--- config.mk ---
export PLATFORM = asap7
export DESIGN_NAME = mem_port_arbiter_flat
export DESIGN_NICKNAME = d
export VERILOG_FILES = /design/src/rtl/mem_port_arbiter_pkg.sv /design/src/rtl/mem_port_arbiter_if.sv /design/src/rtl/mem_port_arbiter_arb_priority.sv /design/src/rtl/mem_port_arbiter.sv /design/src/flat_wrapper.sv
export SDC_FILE = /design/constraint.sdc
export NUM_CORES = 1
export LEC_CHECK = 0
export BUFFER_PORTS_ARGS = -buffer_cell BUFx2_ASAP7_75t_R
export CORE_MARGIN = 1
export CORE_UTILIZATION = 51
export CORNER = TC
export DETAILED_ROUTE_END_ITERATION = 7
export HOLD_SLACK_MARGIN = 2.0
export PLACE_DENSITY_LB_ADDON = 0.05
export SLEW_MARGIN = 20
export SYNTH_ARGS = -nofsm -noshare
export SYNTH_HDL_FRONTEND = slang
export SYNTH_SLANG_ARGS = --single-unit
--- constraint.sdc ---
# times in ps, capacitances in fF
create_clock -name clk -period 400 [get_ports clk]
set_input_delay 100 -clock clk [delete_from_list [all_inputs] [get_ports clk]]
set_output_delay 100 -clock clk [all_outputs]
set_load 5 [all_outputs]
--- src/rtl/mem_port_arbiter_pkg.sv ---
// Shared types for the unified I/D memory port arbiter.
package mem_port_arbiter_pkg;

  localparam int unsigned ADDR_W = 32;
  localparam int unsigned DATA_W = 32;
  localparam int unsigned CNT_W  = 4;

  typedef enum logic [1:0] {IDLE, ISSUE, WAIT, RESP} arb_state_t;

  typedef enum logic {OWN_IF, OWN_D} arb_owner_t;

  typedef struct packed {
    logic              we;
    logic [ADDR_W-1:0] addr;
    logic [DATA_W-1:0] wdata;
  } mem_req_t;

endpackage

--- src/rtl/mem_port_arbiter_if.sv ---
// Stage-side and memory-side signals of the arbiter; slave = arbiter, master = stages/memory.
interface mem_port_arbiter_if;
  import mem_port_arbiter_pkg::*;

  logic              if_req;
  logic [ADDR_W-1:0] if_addr;
  logic              if_flush;
  logic              if_gnt;
  logic              if_rvalid;
  logic [DATA_W-1:0] if_rdata;
  logic              d_req;
  logic              d_we;
  logic [ADDR_W-1:0] d_addr;
  logic [DATA_W-1:0] d_wdata;
  logic              d_gnt;
  logic              d_done;
  logic [DATA_W-1:0] d_rdata;
  logic              mem_en;
  logic              mem_we;
  logic [ADDR_W-1:0] mem_addr;
  logic [DATA_W-1:0] mem_wdata;
  logic [DATA_W-1:0] mem_rdata;
  logic              busy;

  modport slave (
    input  if_req, if_addr, if_flush, d_req, d_we, d_addr, d_wdata, mem_rdata,
    output if_gnt, if_rvalid, if_rdata, d_gnt, d_done, d_rdata,
           mem_en, mem_we, mem_addr, mem_wdata, busy
  );

  modport master (
    output if_req, if_addr, if_flush, d_req, d_we, d_addr, d_wdata, mem_rdata,
    input  if_gnt, if_rvalid, if_rdata, d_gnt, d_done, d_rdata,
           mem_en, mem_we, mem_addr, mem_wdata, busy
  );

endinterface

--- src/rtl/mem_port_arbiter_arb_priority.sv ---
// Winner select: data first, unless a waiting fetch has been starved for STREAK_MAX data grants.
module arb_priority
  import mem_port_arbiter_pkg::*;
#(
  parameter int unsigned STREAK_MAX = 4
) (
  input  logic             if_req,
  input  logic             if_flush,
  input  logic             d_req,
  input  logic [CNT_W-1:0] streak,
  output logic             grant_if_c,
  output logic             grant_d_c
);

  logic if_elig_c;
  logic if_forced_c;

  always_comb begin
    if_elig_c   = if_req & ~if_flush;
    if_forced_c = if_elig_c & (streak == CNT_W'(STREAK_MAX));
    grant_d_c   = d_req & ~if_forced_c;
    grant_if_c  = if_elig_c & ~grant_d_c;
  end

endmodule

--- src/rtl/mem_port_arbiter.sv ---
// Single-port memory arbiter between instruction fetch and load/store, one access outstanding.
module mem_port_arbiter
  import mem_port_arbiter_pkg::*;
#(
  parameter int unsigned MEM_LAT    = 2,
  parameter int unsigned STREAK_MAX = 4
) (
  input logic              clk,
  input logic              rst,
  mem_port_arbiter_if.slave bus
);

  arb_state_t        state_q, state_d;
  arb_owner_t        owner_q, owner_d;
  mem_req_t          req_q, req_d;
  logic [CNT_W-1:0]  cnt_q, cnt_d;
  logic [CNT_W-1:0]  streak_q, streak_d;
  logic              kill_q, kill_d;
  logic [DATA_W-1:0] if_rdata_q, if_rdata_d;
  logic [DATA_W-1:0] d_rdata_q, d_rdata_d;
  logic              mem_en_q, mem_en_d;
  logic              mem_we_q, mem_we_d;
  logic              busy_q, busy_d;
  logic              d_done_q, d_done_d;
  logic              if_resp_q, if_resp_d;

  logic grant_if_c, grant_d_c;
  logic arb_ok_c, kill_now_c;
  logic if_gnt_c, d_gnt_c;

  arb_priority #(.STREAK_MAX(STREAK_MAX)) u_prio (
    .if_req     (bus.if_req),
    .if_flush   (bus.if_flush),
    .d_req      (bus.d_req),
    .streak     (streak_q),
    .grant_if_c (grant_if_c),
    .grant_d_c  (grant_d_c)
  );

  // Next-state, capture and output-register computation.
  always_comb begin
    state_d    = state_q;
    owner_d    = owner_q;
    req_d      = req_q;
    cnt_d      = cnt_q;
    streak_d   = streak_q;
    kill_d     = kill_q;
    if_rdata_d = if_rdata_q;
    d_rdata_d  = d_rdata_q;
    if_gnt_c   = 1'b0;
    d_gnt_c    = 1'b0;
    arb_ok_c   = ((state_q == IDLE) || (state_q == RESP)) && !rst;
    kill_now_c = kill_q | ((owner_q == OWN_IF) & bus.if_flush);

    case (state_q)
      IDLE, RESP: begin
        state_d = IDLE;
        kill_d  = 1'b0;
        if (arb_ok_c && grant_d_c) begin
          d_gnt_c  = 1'b1;
          owner_d  = OWN_D;
          req_d    = mem_req_t'{we: bus.d_we, addr: bus.d_addr, wdata: bus.d_wdata};
          streak_d = bus.if_req ? ((streak_q < CNT_W'(STREAK_MAX)) ? streak_q + CNT_W'(1) : streak_q)
                                : '0;
          state_d  = ISSUE;
        end else if (arb_ok_c && grant_if_c) begin
          if_gnt_c = 1'b1;
          owner_d  = OWN_IF;
          req_d    = mem_req_t'{we: 1'b0, addr: bus.if_addr, wdata: '0};
          streak_d = '0;
          state_d  = ISSUE;
        end
      end
      ISSUE: begin
        cnt_d   = CNT_W'(MEM_LAT);
        kill_d  = kill_now_c;
        state_d = WAIT;
      end
      WAIT: begin
        kill_d = kill_now_c;
        if (cnt_q == CNT_W'(1)) begin
          state_d = RESP;
          if (owner_q == OWN_D) begin
            d_rdata_d = req_q.we ? '0 : bus.mem_rdata;
          end else if (!kill_now_c) begin
            if_rdata_d = bus.mem_rdata;
          end
        end else begin
          cnt_d = cnt_q - CNT_W'(1);
        end
      end
    endcase

    mem_en_d  = (state_d == ISSUE);
    mem_we_d  = (state_d == ISSUE) & req_d.we;
    busy_d    = (state_d == ISSUE) || (state_d == WAIT);
    d_done_d  = (state_d == RESP) && (owner_d == OWN_D);
    if_resp_d = (state_d == RESP) && (owner_d == OWN_IF) && !kill_d;
  end

  always_ff @(posedge clk) begin
    if (rst) begin
      state_q    <= IDLE;
      owner_q    <= OWN_IF;
      req_q      <= '0;
      cnt_q      <= '0;
      streak_q   <= '0;
      kill_q     <= 1'b0;
      if_rdata_q <= '0;
      d_rdata_q  <= '0;
      mem_en_q   <= 1'b0;
      mem_we_q   <= 1'b0;
      busy_q     <= 1'b0;
      d_done_q   <= 1'b0;
      if_resp_q  <= 1'b0;
    end else begin
      state_q    <= state_d;
      owner_q    <= owner_d;
      req_q      <= req_d;
      cnt_q      <= cnt_d;
      streak_q   <= streak_d;
      kill_q     <= kill_d;
      if_rdata_q <= if_rdata_d;
      d_rdata_q  <= d_rdata_d;
      mem_en_q   <= mem_en_d;
      mem_we_q   <= mem_we_d;
      busy_q     <= busy_d;
      d_done_q   <= d_done_d;
      if_resp_q  <= if_resp_d;
    end
  end

  assign bus.if_gnt    = if_gnt_c;
  assign bus.d_gnt     = d_gnt_c;
  // A flush in the response cycle itself still suppresses the fetch response.
  assign bus.if_rvalid = if_resp_q & ~bus.if_flush;
  assign bus.if_rdata  = if_rdata_q;
  assign bus.d_done    = d_done_q;
  assign bus.d_rdata   = d_rdata_q;
  assign bus.mem_en    = mem_en_q;
  assign bus.mem_we    = mem_we_q;
  assign bus.mem_addr  = req_q.addr;
  assign bus.mem_wdata = req_q.wdata;
  assign bus.busy      = busy_q;

endmodule
--- src/flat_wrapper.sv ---
// flat-port wrapper written by rule: the top's interface ports become plain ports
module mem_port_arbiter_flat import mem_port_arbiter_pkg::*;
#(
  parameter int unsigned MEM_LAT    = 2,
  parameter int unsigned STREAK_MAX = 4
)
  (clk, rst, bus_if_req, bus_if_addr, bus_if_flush, bus_d_req, bus_d_we, bus_d_addr, bus_d_wdata, bus_mem_rdata, bus_if_gnt, bus_if_rvalid, bus_if_rdata, bus_d_gnt, bus_d_done, bus_d_rdata, bus_mem_en, bus_mem_we, bus_mem_addr, bus_mem_wdata, bus_busy);
  mem_port_arbiter_if bus_i ();
  input logic clk;
  input logic rst;
  input wire logic [$bits(bus_i.if_req)-1:0] bus_if_req;
  input wire logic [$bits(bus_i.if_addr)-1:0] bus_if_addr;
  input wire logic [$bits(bus_i.if_flush)-1:0] bus_if_flush;
  input wire logic [$bits(bus_i.d_req)-1:0] bus_d_req;
  input wire logic [$bits(bus_i.d_we)-1:0] bus_d_we;
  input wire logic [$bits(bus_i.d_addr)-1:0] bus_d_addr;
  input wire logic [$bits(bus_i.d_wdata)-1:0] bus_d_wdata;
  input wire logic [$bits(bus_i.mem_rdata)-1:0] bus_mem_rdata;
  output wire logic [$bits(bus_i.if_gnt)-1:0] bus_if_gnt;
  output wire logic [$bits(bus_i.if_rvalid)-1:0] bus_if_rvalid;
  output wire logic [$bits(bus_i.if_rdata)-1:0] bus_if_rdata;
  output wire logic [$bits(bus_i.d_gnt)-1:0] bus_d_gnt;
  output wire logic [$bits(bus_i.d_done)-1:0] bus_d_done;
  output wire logic [$bits(bus_i.d_rdata)-1:0] bus_d_rdata;
  output wire logic [$bits(bus_i.mem_en)-1:0] bus_mem_en;
  output wire logic [$bits(bus_i.mem_we)-1:0] bus_mem_we;
  output wire logic [$bits(bus_i.mem_addr)-1:0] bus_mem_addr;
  output wire logic [$bits(bus_i.mem_wdata)-1:0] bus_mem_wdata;
  output wire logic [$bits(bus_i.busy)-1:0] bus_busy;
  assign bus_i.if_req = bus_if_req;
  assign bus_i.if_addr = bus_if_addr;
  assign bus_i.if_flush = bus_if_flush;
  assign bus_i.d_req = bus_d_req;
  assign bus_i.d_we = bus_d_we;
  assign bus_i.d_addr = bus_d_addr;
  assign bus_i.d_wdata = bus_d_wdata;
  assign bus_i.mem_rdata = bus_mem_rdata;
  assign bus_if_gnt = bus_i.if_gnt;
  assign bus_if_rvalid = bus_i.if_rvalid;
  assign bus_if_rdata = bus_i.if_rdata;
  assign bus_d_gnt = bus_i.d_gnt;
  assign bus_d_done = bus_i.d_done;
  assign bus_d_rdata = bus_i.d_rdata;
  assign bus_mem_en = bus_i.mem_en;
  assign bus_mem_we = bus_i.mem_we;
  assign bus_mem_addr = bus_i.mem_addr;
  assign bus_mem_wdata = bus_i.mem_wdata;
  assign bus_busy = bus_i.busy;
  mem_port_arbiter #(.MEM_LAT(MEM_LAT), .STREAK_MAX(STREAK_MAX)) u_core (.clk(clk), .rst(rst), .bus(bus_i));
endmodule
--- asap7_excerpts/config.mk ---
# From asap7/config.mk (excerpt)
# A value set with ?= is a default, which the design's own settings replace.
export DONT_USE_CELLS          = *x1p*_ASAP7* *xp*_ASAP7*
export DONT_USE_CELLS          += SDF* ICG*
export PLACE_DENSITY ?= 0.60
export MIN_ROUTING_LAYER       ?= M2
export MIN_CLK_ROUTING_LAYER   ?= M4
export MAX_ROUTING_LAYER       ?= M7
--- asap7_excerpts/tech.lef ---
# From asap7/lef/asap7_tech_1x_201209.lef (excerpt)
LAYER M2
  TYPE ROUTING ;
  DIRECTION HORIZONTAL ;
  WIDTH 0.018 ;
  PITCH 0.045 0.036 ;
END M2
LAYER M3
  TYPE ROUTING ;
  DIRECTION VERTICAL ;
  PITCH 0.036 ;
  WIDTH 0.018 ;
END M3
LAYER M4
  TYPE ROUTING ;
  DIRECTION HORIZONTAL ;
  PITCH 0.048 ;
  WIDTH 0.024 ;
END M4
LAYER M5
  TYPE ROUTING ;
  DIRECTION VERTICAL ;
  PITCH 0.048 ;
  WIDTH 0.024 ;
END M5
LAYER M6
  TYPE ROUTING ;
  DIRECTION HORIZONTAL ;
  PITCH 0.064 ;
  WIDTH 0.032 ;
END M6
LAYER M7
  TYPE ROUTING ;
  DIRECTION VERTICAL ;
  PITCH 0.064 ;
  WIDTH 0.032 ;
  TYPE ROUTING ;
  DIRECTION VERTICAL ;
END M7
# From asap7/lef/asap7sc7p5t_28_R_1x_220121a.lef (excerpt)
SITE asap7sc7p5t
  CLASS CORE ;
  SIZE 0.054 BY 0.270 ;
END asap7sc7p5t
--- asap7_excerpts/setRC.tcl ---
# From asap7/setRC.tcl (excerpt)
# Resistance in kohm and capacitance in fF, per um of wire. Final timing uses extracted values instead.
set_layer_rc -layer M2 -resistance 4.62311E-02 -capacitance 1.84542E-01
set_layer_rc -layer M3 -resistance 3.63251E-02 -capacitance 1.53955E-01
set_layer_rc -layer M4 -resistance 2.03083E-02 -capacitance 1.89434E-01
set_layer_rc -layer M5 -resistance 1.93005E-02 -capacitance 1.71593E-01
set_layer_rc -layer M6 -resistance 1.18619E-02 -capacitance 1.76146E-01
set_layer_rc -layer M7 -resistance 1.25311E-02 -capacitance 1.47030E-01
set_wire_rc -signal -resistance 3.23151E-02 -capacitance 1.73323E-01
set_wire_rc -clock -resistance 5.13971E-02 -capacitance 1.44549E-01
--- asap7_excerpts/cells.lib ---
/* An excerpt, not the whole library; the values are those that the flow read. It holds, for a
   selection of cell families, the type with the most instances after synthesis (run 1). It also
   covers part of the worst setup path after synthesis (run 1). Some of that path's arcs have their
   delay table, with only the index points near the path's slews and loads. All files have the units
   and conditions of the first. Other cells, attributes and tables are omitted. */
/* asap7/lib/NLDM/asap7sc7p5t_AO_RVT_TT_nldm_211120.lib.gz */
library (asap7sc7p5t_AO_RVT_TT_nldm_211120) {
  delay_model : table_lookup;
  capacitive_load_unit (1,ff);
  leakage_power_unit : "1pW";
  time_unit : "1ps";
  voltage_unit : "1V";
  nom_temperature : 25;
  nom_voltage : 0.7;
  operating_conditions (PVT_0P7V_25C) {
    process : 1;
    temperature : 25;
    voltage : 0.7;
  }
  cell (AO22x1_ASAP7_75t_R) {
    area : 0.13122;
    leakage_power () {
      value : 109.675;
    }
    pin (Y) {
      direction : output;
      function : "(A1 * A2) + (B1 * B2)";
      max_capacitance : 46.08;
    }
    pin (A1) {
      direction : input;
      capacitance : 0.373286;
      rise_capacitance : 0.373286;
      fall_capacitance : 0.372736;
    }
    pin (A2) {
      direction : input;
      capacitance : 0.408576;
      rise_capacitance : 0.404259;
      fall_capacitance : 0.408576;
    }
    pin (B1) {
      direction : input;
      capacitance : 0.396932;
      rise_capacitance : 0.396932;
      fall_capacitance : 0.391589;
    }
    pin (B2) {
      direction : input;
      capacitance : 0.423442;
      rise_capacitance : 0.423442;
      fall_capacitance : 0.423239;
    }
  }
}
/* asap7/lib/NLDM/asap7sc7p5t_INVBUF_RVT_TT_nldm_220122.lib.gz */
library (asap7sc7p5t_INVBUF_RVT_TT_nldm_211120) {
  lu_table_template (delay_template_7x7_x1) {
    variable_1 : input_net_transition;
    variable_2 : total_output_net_capacitance;
  }
  cell (BUFx2_ASAP7_75t_R) {
    area : 0.0729;
    leakage_power () {
      value : 136.426;
    }
    pin (Y) {
      direction : output;
      function : "A";
      max_capacitance : 92.16;
      timing () {
        related_pin : "A";
        timing_sense : positive_unate;
        timing_type : combinational;
        cell_fall (delay_template_7x7_x1) {
          index_1 ("5, 10");
          index_2 ("5.76, 11.52");
          values ( \
            "26.7805, 36.4587", \
            "28.4881, 38.1668" \
          );
        }
      }
    }
    pin (A) {
      direction : input;
      capacitance : 0.534279;
      rise_capacitance : 0.534279;
      fall_capacitance : 0.53423;
    }
  }
  cell (BUFx3_ASAP7_75t_R) {
    area : 0.08748;
    pin (Y) {
      direction : output;
      function : "A";
      max_capacitance : 92.16;
      timing () {
        related_pin : "A";
        timing_sense : positive_unate;
        timing_type : combinational;
        cell_rise (delay_template_7x7_x1) {
          index_1 ("5, 10, 20, 40");
          index_2 ("2.88, 5.76, 11.52");
          values ( \
            "17.743, 21.9643, 29.8402", \
            "19.5031, 23.7218, 31.6066", \
            "22.7706, 26.961, 34.7612", \
            "28.069, 32.3295, 40.228" \
          );
        }
      }
    }
    pin (A) {
      direction : input;
      capacitance : 0.62959;
      rise_capacitance : 0.62959;
      fall_capacitance : 0.629566;
    }
  }
  cell (INVx1_ASAP7_75t_R) {
    area : 0.04374;
    leakage_power () {
      value : 51.1588;
    }
    pin (Y) {
      direction : output;
      function : "!A";
      max_capacitance : 46.08;
    }
    pin (A) {
      direction : input;
      capacitance : 0.619928;
      rise_capacitance : 0.619928;
      fall_capacitance : 0.619647;
    }
  }
}
/* asap7/lib/NLDM/asap7sc7p5t_SEQ_RVT_TT_nldm_220123.lib */
library (asap7sc7p5t_SEQ_RVT_TT_nldm_220123) {
  cell (DFFHQNx1_ASAP7_75t_R) {
    area : 0.2916;
    leakage_power () {
      value : 229.737;
    }
    pin (QN) {
      direction : output;
      function : "IQN";
      max_capacitance : 46.08;
    }
    pin (CLK) {
      direction : input;
      capacitance : 0.474736;
      rise_capacitance : 0.474467;
      fall_capacitance : 0.474736;
    }
    pin (D) {
      direction : input;
      capacitance : 0.558822;
      rise_capacitance : 0.558822;
      fall_capacitance : 0.555706;
    }
    ff (IQN,IQNN) {
      clocked_on : "CLK";
      next_state : "!D";
    }
  }
}
/* asap7/lib/NLDM/asap7sc7p5t_SIMPLE_RVT_TT_nldm_211120.lib.gz */
library (asap7sc7p5t_SIMPLE_RVT_TT_nldm_211120) {
  lu_table_template (delay_template_7x7_x1) {
    variable_1 : input_net_transition;
    variable_2 : total_output_net_capacitance;
  }
  cell (AND2x2_ASAP7_75t_R) {
    area : 0.08748;
    leakage_power () {
      value : 149.786;
    }
    pin (Y) {
      direction : output;
      function : "(A * B)";
      max_capacitance : 92.16;
    }
    pin (A) {
      direction : input;
      capacitance : 0.483326;
      rise_capacitance : 0.483326;
      fall_capacitance : 0.470103;
    }
    pin (B) {
      direction : input;
      capacitance : 0.526322;
      rise_capacitance : 0.526025;
      fall_capacitance : 0.526322;
    }
  }
  cell (AND3x2_ASAP7_75t_R) {
    area : 0.10206;
    pin (Y) {
      direction : output;
      function : "(A * B * C)";
      max_capacitance : 92.16;
      timing () {
        related_pin : "C";
        timing_sense : positive_unate;
        timing_type : combinational;
        cell_rise (delay_template_7x7_x1) {
          index_1 ("40, 80");
          index_2 ("2.88, 5.76, 11.52");
          values ( \
            "38.6783, 45.7225, 58.0722", \
            "43.8043, 50.9881, 63.4838" \
          );
        }
      }
    }
    pin (A) {
      direction : input;
      capacitance : 0.590458;
      rise_capacitance : 0.589166;
      fall_capacitance : 0.590458;
    }
    pin (B) {
      direction : input;
      capacitance : 0.550805;
      rise_capacitance : 0.550805;
      fall_capacitance : 0.539369;
    }
    pin (C) {
      direction : input;
      capacitance : 0.584114;
      rise_capacitance : 0.584114;
      fall_capacitance : 0.571866;
    }
  }
  cell (NOR2x1_ASAP7_75t_R) {
    area : 0.08748;
    pin (Y) {
      direction : output;
      function : "(!A * !B)";
      max_capacitance : 46.08;
      timing () {
        related_pin : "A";
        timing_sense : negative_unate;
        timing_type : combinational;
        cell_rise (delay_template_7x7_x1) {
          index_1 ("20, 40");
          index_2 ("2.88, 5.76");
          values ( \
            "22.4117, 33.688", \
            "27.3509, 39.1046" \
          );
        }
      }
    }
    pin (A) {
      direction : input;
      capacitance : 1.00136;
      rise_capacitance : 0.963743;
      fall_capacitance : 1.00136;
    }
    pin (B) {
      direction : input;
      capacitance : 1.01718;
      rise_capacitance : 1.01718;
      fall_capacitance : 1.01471;
    }
  }
}
=== Yosys cells after proc, flatten, opt, wreduce, memory -nomap -nowiden ===
Cells that the tools add are included.

* Mux-type cells: 23
* Equality and inequality tests: 10
* Add/subtract/negate cells: 2
* Reductions and logical operators: 20
* $lt $le $gt $ge: 1
* Bitwise logic cells: 14

{| class="wikitable"
|+ Operator list
! cell !! count
|-
| 2-to-1 mux 65 bit || 3
|-
| 2-to-1 mux 32 bit || 1
|-
| 2-to-1 mux 4 bit || 5
|-
| 2-to-1 mux 1 bit || 9
|-
| == test 2 bit (second input constant) || 4
|-
| case mux 4 bit (2 select lines) || 1
|-
| AND 1 bit || 7
|-
| logical AND 1 bit || 6
|-
| NOT 1 bit || 6
|-
| case mux 2 bit (3 select lines) || 1
|-
| AND reduction 3 bit || 2
|-
| adder 4 x 1 -> 4 bit (second input constant) || 1
|-
| == test 2 x 1 -> 1 bit (second input constant) || 2
|-
| == test 4 x 1 -> 1 bit (second input constant) || 1
|-
| == test 4 x 3 -> 1 bit (second input constant) || 1
|-
| less-than comparator 4 x 3 -> 1 bit (second input constant) || 1
|-
| 2-to-1 mux 2 bit || 2
|-
| AND reduction 2 bit || 2
|-
| AND reduction 4 bit || 1
|-
| nonzero test 2 bit || 2
|-
| OR reduction 2 bit || 2
|-
| subtractor 4 x 1 -> 4 bit (second input constant) || 1
|-
| != test 3 bit (second input constant) || 1
|-
| zero test 1 bit || 2
|-
| 5 further kinds || 6
|}

* Bits in registers: 146
* Logic and storage cells: 85

=== Longest topological paths before layout ===
Gate-level depths: netlist (run 1).

* Depth after elaboration: 14
* Mapped depth: 8
* Gate-level depth less buffers: 6

=== Modules after synthesis ===
From an unflattened synthesis (run 1), not the netlist that was laid out.

* Cells, all modules: 720
* Area total of the unflattened synthesis: 92.612 um^2

{| class="wikitable"
|+ By module, submodules not included
! module !! cells an instance !! times used !! area an instance (um^2)
|-
| mem_port_arbiter || 714 || 1 || 92.116
|-
| arb_priority || 6 || 1 || 0.496
|}

=== Worst setup path before layout (run 1) ===
Ideal clock, no wire load.

* Path type: input-to-output
* From: input port rst
* To: output port bus_d_gnt
* Slack: 31.4 ps
* Stages on the path: 5
* Arrival: 268.6 ps
* Cell sequence: BUFx2 NOR2x1 AND3x2 BUFx3 BUFx3

* Word-level cells in the longest chain between the ends: 5

{| class="wikitable"
|+ Ends and longest elaborated chain
! what !! line !! RTL
|-
| start: declaration || flat_wrapper.sv:10 || <nowiki>input logic rst;</nowiki>
|-
| zero test 1 bit || mem_port_arbiter.sv:52 || <nowiki>arb_ok_c = ((state_q == IDLE) || (state_q == RESP)) && !rst;</nowiki>
|-
| logical AND 1 bit || mem_port_arbiter.sv:52 ||
|-
| logical AND 1 bit || mem_port_arbiter.sv:59 || <nowiki>if (arb_ok_c && grant_d_c) begin</nowiki>
|-
| 2-to-1 mux 1 bit || mem_port_arbiter.sv:59 ||
|-
| 2-to-1 mux 1 bit || mem_port_arbiter.sv:55 || <nowiki>case (state_q)</nowiki>
|-
| end: declaration || flat_wrapper.sv:22 || <nowiki>output wire logic [$bits(bus_i.d_gnt)-1:0] bus_d_gnt;</nowiki>
|}

Every way passes these cells.

=== Worst setup path in the final report (run 1) ===
* From: register u_core.state_q[1]
* To: output port bus_d_gnt

* Word-level cells in the longest chain between the ends: 6
* Elaborated cells on any way between the ends: 8
* Those cells by class: eq/ne (1); mux (2); reduce/logical (5)

{| class="wikitable"
|+ Ends and longest elaborated chain
! what !! line !! RTL
|-
| start: declaration || mem_port_arbiter.sv:13 || <nowiki>arb_state_t state_q, state_d;</nowiki>
|-
| start signal: assignment || mem_port_arbiter.sv:117 || <nowiki>state_q <= state_d;</nowiki>
|-
| == test 2 bit or zero test 2 bit (tied branches) || mem_port_arbiter.sv:52, mem_port_arbiter.sv:55 ||
|-
| logical OR 1 bit || mem_port_arbiter.sv:52 ||
|-
| logical AND 1 bit || mem_port_arbiter.sv:52 ||
|-
| logical AND 1 bit || mem_port_arbiter.sv:59 ||
|-
| 2-to-1 mux 1 bit || mem_port_arbiter.sv:59 ||
|-
| 2-to-1 mux 1 bit (*) || mem_port_arbiter.sv:55 ||
|}

Every way passes the cells marked *; elsewhere a longest branch is shown, timed or not.

=== Cells and area after synthesis (run 1), for the excerpt's cell types ===
{| class="wikitable"
|+ Cells by type
! cell type !! count !! total area (um^2)
|-
| DFFHQNx1 || 146 || 42.574
|-
| INVx1 || 146 || 6.386
|-
| BUFx2 || 96 || 6.998
|-
| AO22x1 || 43 || 5.642
|-
| AND2x2 || 42 || 3.674
|-
| NOR2x1 || 19 || 1.662
|-
| BUFx3 || 2 || 0.175
|-
| AND3x2 || 1 || 0.102
|-
| other types (25) || 195 || 22.599
|-
| all cells || 690 || 89.813
|}

=== Cell delays on the worst setup path before layout (run 1) ===
Ideal clock, no wire load.

* Path type: input-to-output
* Arrival at the input port: 100.0 ps

{| class="wikitable"
|+ Arc by arc
! cell type !! arc !! edge in and out !! input slew (ps) !! fanout !! load capacitance (fF) !! cell delay (ps) !! output arrival (ps)
|-
| BUFx2 || A->Y || fall->fall || 0.0 || 8 || 8.68 || 30.0 || 130.0
|-
| NOR2x1 || A->Y || fall->rise || 33.2 || 8 || 5.75 || 37.2 || 167.2
|-
| AND3x2 || C->Y || rise->rise || 54.8 || 7 || 3.82 || 42.9 || 210.1
|-
| BUFx3 || A->Y || rise->rise || 25.5 || 10 || 4.67 || 26.8 || 236.9
|-
| BUFx3 || A->Y || rise->rise || 18.2 || 10 || 9.66 || 31.7 || 268.6
|}

* Arrival: 268.6 ps
* Required time: 300.0 ps
* Slack: 31.4 ps

==> results.cfg, run 1 <==
[global_routing]
grt_max_degree = 70
grt_use_total = 0.0989
grt-ovfl-total = 0
grt_pass1_wl_um = 2950
grt_pass1_vias = 6458

[sta]
setup_viol = 0
maxSlewHeadroom = 0.438
fmax_mhz = 2560
fin_setup_tns_ps = 0
hold_viol = 0
fin_crit_ps = 390
min_period_over_period = 0.975
skew_ps = 5.12
fin_ws_ps = 10.0
worstMarginPinSlew_ps = 180
slew_violations = 0

[placed_design]
dp_hpwl_um = 1400
dpl_cell_area_um2 = 104
io_buffers = 268
gp_congestion = 0.565
post-place-ws_ps = 47.8

[run_status]
outcome = complete, no violations

[pwr]
power_mw = 1.21
p_leak_nw = 108
power.density_nw_per_um2 = 10900
peakVddDrop_uv = 4270

[detailed_routing]
post_drt_wl_per_cell_um = 1.92
drt_first_pass_iters = 3
vias = 6552
drc = 0
ant_nets = 0
viasPerCell = 6.62
routed_wl_um = 1900
drt_iter0_markers = 143

[floorplan]
die_h_um = 15.3
die_w_um = 15.3
core_um2 = 171
initial_utilization = 0.524
die-area_um2 = 233
num_rows = 48
ioPinCount = 269

[worst_setup_path]
cp_max_fo = 8
cp.required_ps = 300
worstPathArrival_ps = 290
crit_path_start_kind = flop
path_class = reg2out
cp-end-kind = primary output

[yosys]
synth_area_um2 = 89.8
ys_types = 33
syn_nets = 824
yosysTopAreaCellShare = 0.474
syn_inst = 690
synth_area_per_cell_um2 = 0.130
synth_area_leaders = DFFHQNx1 47%, BUFx2 7.8%, INVx1 7.1%
yosys_register_bits = 146
synth_top_cell_by_area = DFFHQNx1
synth_seq_area_share = 0.474
yosys_warnings = 1

[final_layout]
fill_cells = 904
drive_above_1_share = 0.488
register_area_um2 = 42.6
nets = 1014
post-route-cell-area_um2 = 112
multiInputGateArea_um2 = 32.2
syn_to_final_growth_pct = 24.2
antenna_cells = 0

[cts]
root_buffer = BUFx4
clk_pin_slew_worst_paths_ps = 17
cts.sinks = 146
cts_buffers = 17
htreeDepth = 4
cts_tree = done
cts_buffer_depth = 2
insertion_delay_ps = 83

[flow_run]
cap_violations = 0

[hold_path]
hold_class = in2reg
==> kinds of logic (layout without fill, tap and decap cells) <==
family / after synthesis / in the layout / share of synthesized area
buffers and inverters: 252 / 455 / 0.168
and+or+nand+nor: 131 / 131 / 0.131
xor gates and xnor gates: 3 / 3 / 0.00536
DFF: 146 / 146 / 0.474
AOI/OAI and AO/OA: 158 / 158 / 0.222
==> final cells by class <==
type | count | share of cell area
inverter | 146 | 0.0574
multi-input combinational | 292 | 0.289
timing repair buffer | 277 | 0.184
clock buffer | 23 | 0.0516
clock inverter | 9 | 0.0111
sequential | 146 | 0.382
tap | 96 | 0.0251
==> metal layers <==
| layer | share of wire | track usage | wire, µm | up-vias |
|---|---|---|---|---|
| M3 | 0.44 | 0.180 | 830 | 444 |
| M4 | 0.11 | 0.0457 | 211 | 171 |
| M6 | 0 | 0 | 0 | 0 |
| M5 | 0.087 | 0.0550 | 166 | 0 |
| M7 | 0 | 0 | 0 | - |
| M1 | - | - | - | 2593 |
| M2 | 0.36 | 0.210 | 689 | 3344 |
==> synthesized netlist by cell type (all sizes together) <==
master / number
AO22: 43
AO32: 20
AND4: 3
AOI211: 1
OR3: 1
OR5: 2
OR2: 2
AO21: 18
OA211: 33
BUF: 106
OA21: 16
AND3: 20
AOI21: 2
OA221: 1
OR4: 1
AND5: 1
NAND2: 38
INV: 146
XNOR2: 2
XOR2: 1
NOR2: 21
AO222: 22
AO221: 1
DFFHQN: 146
AO31: 1
AND2: 42
==> critical path, cell delays in order, from the launching register on <==
cell and delay (ps):
DFFHQNx1 70, XOR2x2 45, NOR2x2 24, AND3x2 36
BUFx2 30
==> power by group <==
| part | internal, mW | switching [mW] | leakage (nW) | total (mW) |
|---|---|---|---|---|
| combinational | 0.0934 | 0.116 | 66.1 | 0.209 |
| sequential | 0.484 | 0.0148 | 32.4 | 0.498 |
| clock | 0.321 | 0.183 | 9.89 | 0.504 |
| total | 0.898 | 0.313 | 108 | 1.21 |
==> cells in the final DEF (no fill, tap or decap), types with 3 or more instances in the layout <==
cell type,netlist,routed
OA21x2,16,16
AO22x1,43,43
NOR2x1,19,18
INVx1,146,145
BUFx6f,5,3
AND2x2,42,42
AND3x1,19,19
AO222x2,22,22
NOR2x2,2,3
BUFx3,2,6
AND4x1,3,3
DFFHQNx1,146,145
INVx5,0,3
OA211x2,33,33
NAND2x1,38,38
AO21x1,18,18
BUFx24,0,5
INVx3,0,4
BUFx10,0,17
AO32x1,20,20
BUFx2,96,268
==> registers in the layout, summed over array words and instances, names as in the netlist, 2 cells and up <==
register	count
u_core.bus.d_rdata	32
u_core.cnt_q	4
u_core.bus.mem_addr	32
u_core.bus.if_rdata	32
u_core.state_q	2
u_core.bus.mem_wdata	32
u_core.streak_q	4
==> per-stage QoR <==
stage	hold WS, ps	utilization	instances
3_3_place_gp	56.2	0.608	954
3_5_place_dp	56.1	0.608	954
4_1_cts	36.2	0.649	986
6_report	37.4	0.650	989
2_1_floorplan	53.3	-	690
5_1_grt	33.1	0.650	989
==> final timing paths <==
path / startpoint / endpoint / slack (ps) / cells past startpoint
worst max-delay path: u_core.state_q[1] / bus_d_gnt / 10 / 4
worst max register to register: u_core.state_q[0] / u_core.bus.if_rdata[26] / 42 / 7
worst min-delay path: bus_d_we / u_core.bus.mem_we / 37 / 2
worst min register to register: u_core.kill_q / u_core.if_resp_q / 56 / 1
==> what timing repair did <==
item,in CTS,in global routing
setup endpoints to repair,2,2
setup buffers,0,3
pin swaps,0,0
hold endpoints to repair,0,0
hold buffers,0,0
resized for setup,2,0
Power figures use the tool's default switching activity.
==> inputs of run 2 (changes only) <==
--- a/config.mk
+++ b/config.mk
@@ -5,11 +5,11 @@
 export SDC_FILE = /design/constraint.sdc
 export NUM_CORES = 1
 export LEC_CHECK = 0
-export BUFFER_PORTS_ARGS = -buffer_cell BUFx2_ASAP7_75t_R
 export CORE_MARGIN = 1
-export CORE_UTILIZATION = 51
+export CORE_UTILIZATION = 60
 export CORNER = TC
 export DETAILED_ROUTE_END_ITERATION = 7
+export DONT_BUFFER_PORTS = 1
 export HOLD_SLACK_MARGIN = 2.0
 export PLACE_DENSITY_LB_ADDON = 0.05
 export SLEW_MARGIN = 20
==> results.cfg, run 2 (synthesis results as in run 1) <==
[run_status]
outcome = complete, no violations

[detailed_routing]
routed_wl_um = 1700
drc = 0
ant_nets = 0
vias = 5390
post_drt_wl_per_cell_um = 2.38
drt_iter0_markers = 227
drt-m2-wl_um = 568
drt_first_pass_iters = 4
m4WireLength_um = 282
viasPerCell = 7.55
wl_m3_um = 666

[placed_design]
dp.cells = 682
gp_congestion = 0.576
io_buffers = 0
dp_hpwl_um = 1240

[worst_setup_path]
reg2regPathDepth = 6
crit_path_start_kind = flop
cp-end-kind = primary output
r2r_slack_ps = 58
cp.required_ps = 300
rr_startpoint = u_core.state_q[0]
rr_endpoint = u_core.bus.if_rdata[27]
cp_max_fo = 8
worstPathArrival_ps = 275
path_class = reg2out

[sta]
fin_crit_ps = 375
hold_viol = 0
min_period_over_period = 0.939
rsz0062_at_grt = false
setup_viol = 0
fin_setup_tns_ps = 0
slew_violations = 0
fmax_mhz = 2660
maxSlewHeadroom = 0.580
worstMarginPinSlew_ps = 135
skew_ps = 5.16

[global_routing]
grt-ovfl-total = 0
grt_use_total = 0.0998
grt_pass1_wl_um = 2510
grt_max_degree = 68
grt_pass1_vias = 5159

[cts]
cts_buffer_depth = 2
cts_hold_buf = 0
postCtsSetupBuffers = 0
cts_tree = done
htreeDepth = 4
cts.sinks = 146
root_buffer = BUFx4
cts_buffers = 17
clk_pin_slew_worst_paths_ps = 15
insertion_delay_ps = 83

[pwr]
seqPwrFrac = 0.429
p_int_uw = 876
pwr-share-comb = 0.135
power.switching_uw = 289
power.density_nw_per_um2 = 12700
p_leak_nw = 83.4
peakVddDrop_uv = 4490
switching_share = 0.248
pwr-share-clk = 0.437

[floorplan]
initial_utilization = 0.606
ioPinCount = 269
num_rows = 45
die_h_um = 14.2
die_w_um = 14.2
die-area_um2 = 203
core_um2 = 148

[final_layout]
antenna_cells = 0
fin_cells = 714
most-common-layout-cells = 145 x INVx1, 145 x DFFHQNx1, 43 x AO22x1
syn_to_final_growth_pct = 1.90
finalCoreUtilization = 0.617
nets = 745
drive_above_1_share = 0.269

[flow_run]
cap_violations = 0

[hold_path]
min_from = rst
whs_path_depth = 1
min_to = u_core.cnt_q[0]
hold_class = in2reg
[run 2: cell types whose count changed in the layout (fill, tap and decap cells not counted), sizes merged]
cell and delta:
CKINVDC -2, BUF -265, INV -2
[run 2: per-layer routing]
layer,up-vias,share of wire,track usage
M2,2700,0.33,0.204
M3,454,0.39,0.170
M7,-,0,0
M1,2055,-,-
M6,0,0,0
M4,181,0.17,0.0715
M5,0,0.11,0.0531
[run 2: critical path, stage by stage, from the launching register on]
cell	delay (ps)
DFFHQNx2	77
XOR2x2	41
NOR2x2	24
AND3x2	49
[run 2: worst max-delay path by stage]
| stage | startpoint | to | slack [ps] | depth (start not counted) |
|---|---|---|---|---|
| floorplan | rst | bus_d_gnt | 31 | 5 |
| global placement | u_core.state_q[0] | u_core.bus.d_rdata[4] | 65 | 5 |
| detailed placement | u_core.state_q[0] | u_core.streak_q[1] | 61 | 6 |
| CTS | u_core.state_q[0] | bus_d_gnt | 2 | 3 |
| global route | u_core.state_q[0] | bus_if_gnt | 14 | 3 |
| finish | u_core.state_q[0] | bus_if_gnt | 25 | 3 |
[run 2: final cells by class]
cell class | count | area, µm²
inverter | 146 | 6.40
fill | 725 | 56.8
timing repair buffer | 8 | 0.875
tap | 90 | 2.62
clock buffer | 27 | 6.23
clock inverter | 5 | 0.467
multi-input combinational | 292 | 32.3
sequential | 146 | 42.6
[run 2: power by group through the flow]
stage | sequential (mW) | clock [mW] | combinational, mW
6_report | 0.499 | 0.508 | 0.157
3_5_place_dp | 0.513 | 0 | 0.156
5_1_grt | 0.500 | 0.526 | 0.164
2_1_floorplan | 0.510 | 0 | 0.173
4_1_cts | 0.499 | 0.513 | 0.156
3_3_place_gp | 0.513 | 0 | 0.155
[run 2: repair_timing]
action	in CTS	in global routing
gates resized for setup	1	3
setup endpoints to repair	1	2
pin swaps	0	1
[run 2: per-stage QoR]
stage          hold slack (ps)  power, mW  area (µm²)  setup WS [ps]
6_report                  10.7       1.16        91.5           24.5
5_1_grt                   5.44       1.19        91.5           13.8
4_1_cts                   8.08       1.17        91.3           2.48
3_5_place_dp              55.9      0.668        84.6           60.9
3_3_place_gp              56.7      0.668        84.6           65.4
2_1_floorplan             53.3      0.682        89.8           31.4
==> inputs of run 3 (changes only) <==
--- a/config.mk
+++ b/config.mk
@@ -11,7 +11,7 @@
 export DETAILED_ROUTE_END_ITERATION = 7
 export DONT_BUFFER_PORTS = 1
 export HOLD_SLACK_MARGIN = 2.0
-export PLACE_DENSITY_LB_ADDON = 0.05
+export PLACE_DENSITY = 0.77
 export SLEW_MARGIN = 20
 export SYNTH_ARGS = -nofsm -noshare
 export SYNTH_HDL_FRONTEND = slang
==> results.cfg, run 3 (synthesis results as in run 1) <==
[placed_design]
gp_congestion = 0.577
dp_hpwl_um = 1220
io_buffers = 0

[cts]
root_buffer = BUFx4
cts_buffers = 17
cts_buffer_depth = 2
cts_tree = done
cts.sinks = 146
htreeDepth = 4
postCtsSetupBuffers = 0
insertion_delay_ps = 82
clk_pin_slew_worst_paths_ps = 15
cts_hold_buf = 0

[flow_run]
cap_violations = 0

[final_layout]
drive_above_1_share = 0.266
nets = 743
fill_cells = 702
finalCoreUtilization = 0.604
antenna_cells = 0
most-common-layout-cells = 145 x INVx1, 145 x DFFHQNx1, 43 x AO22x1
syn_to_final_growth_pct = -0.244

[floorplan]
core_um2 = 148
die_h_um = 14.2
num_rows = 45
initial_utilization = 0.606
ioPinCount = 269
die-area_um2 = 203
die_w_um = 14.2

[detailed_routing]
ant_nets = 0
viasPerCell = 7.70
drt_iter0_markers = 215
routed_wl_um = 1680
drt_first_pass_iters = 3
drc = 0
post_drt_wl_per_cell_um = 2.36
vias = 5475

[sta]
hold_viol = 0
slew_violations = 0
maxSlewHeadroom = 0.325
fmax_mhz = 2660
rsz0062_at_grt = false
setup_viol = 0
skew_ps = 5.20
min_period_over_period = 0.940
fin_crit_ps = 376
fin_setup_tns_ps = 0
worstMarginPinSlew_ps = 216

[run_status]
outcome = complete, no violations

[global_routing]
grt-ovfl-total = 0
grt_pass1_vias = 5214
grt_pass1_wl_um = 2480
grt_use_total = 0.0965
use_m3 = 0.173
grt_max_degree = 86
grt_use_m4 = 0.0555
busiest_layer = M2
grtUsagem2 = 0.192

[worst_setup_path]
path_class = reg2out
cp.required_ps = 300
crit_path_start_kind = flop
worstPathArrival_ps = 276
cp_max_fo = 9
cp-end-kind = primary output

[pwr]
p_leak_nw = 80.0
peakVddDrop_uv = 3180
power.density_nw_per_um2 = 11600

[hold_path]
hold_class = in2reg
[run 3: changes by cell type in the layout (fill, tap and decap cells not counted)]
cell    delta
INVx3      +3
BUFx4f     +2
BUFx24     -5
BUFx3      -2
AND3x4     +1
AND3x2     -1
INVx6      -1
[run 3: worst paths after layout]
path,slack [ps],startpoint,depth (start not counted),endpoint
setup / recovery,24,u_core.state_q[0],3,bus_d_gnt
hold / removal,12,rst,1,u_core.cnt_q[0]
setup reg to reg,46,u_core.state_q[0],6,u_core.bus.if_rdata[31]
hold reg to reg,56,u_core.kill_q,1,u_core.if_resp_q
[run 3: layout make-up]
class                      count  area [µm²]  share of cell area
clock inverter                 7       0.569             0.00635
sequential                   146        42.6               0.475
tap                           90        2.62              0.0293
multi-input combinational    292        32.4               0.362
clock buffer                  24        4.27              0.0477
timing repair buffer           6       0.700             0.00781
inverter                     146        6.40              0.0714
[run 3: routing by layer]
| metal | vias to the layer above | share of wire | wire [µm] |
|---|---|---|---|
| M2 | 2741 | 0.32 | 540 |
| M7 | - | 0 | 0 |
| M3 | 497 | 0.41 | 688 |
| M5 | 0 | 0.12 | 199 |
| M4 | 187 | 0.15 | 248 |
| M1 | 2050 | - | - |
| M6 | 0 | 0 | 0 |
[run 3: per-stage QoR]
step	cell area, µm²	worst slack, ps	power [mW]	hold slack, ps	cells
after global routing	89.6	13.0	1.06	6.82	711
after detailed placement	84.5	57.7	0.668	55.5	680
after global placement	84.5	63.4	0.666	54.4	680
after CTS	89.3	0.176	1.04	9.90	711
final	89.6	23.9	1.04	12.2	711
after floorplan	89.8	31.4	0.682	53.3	690
[run 3: where the power goes]
part | switching [mW] | total, mW | internal (mW)
combinational | 0.101 | 0.156 | 0.0553
sequential | 0.0160 | 0.500 | 0.484
clock | 0.164 | 0.385 | 0.221
total | 0.280 | 1.04 | 0.761
[run 3: what timing repair did]
action | in CTS | in global routing
endpoints found under the setup margin | 1 | 2
gates resized for setup | 1 | 4
pin swaps | 0 | 1
hold endpoints to repair | 0 | 0
[run 3: critical path, stage by stage, from the launching register on]
cell	delay (ps)
DFFHQNx2	77
XOR2x2	50
NOR2x2	23
AND3x4	41
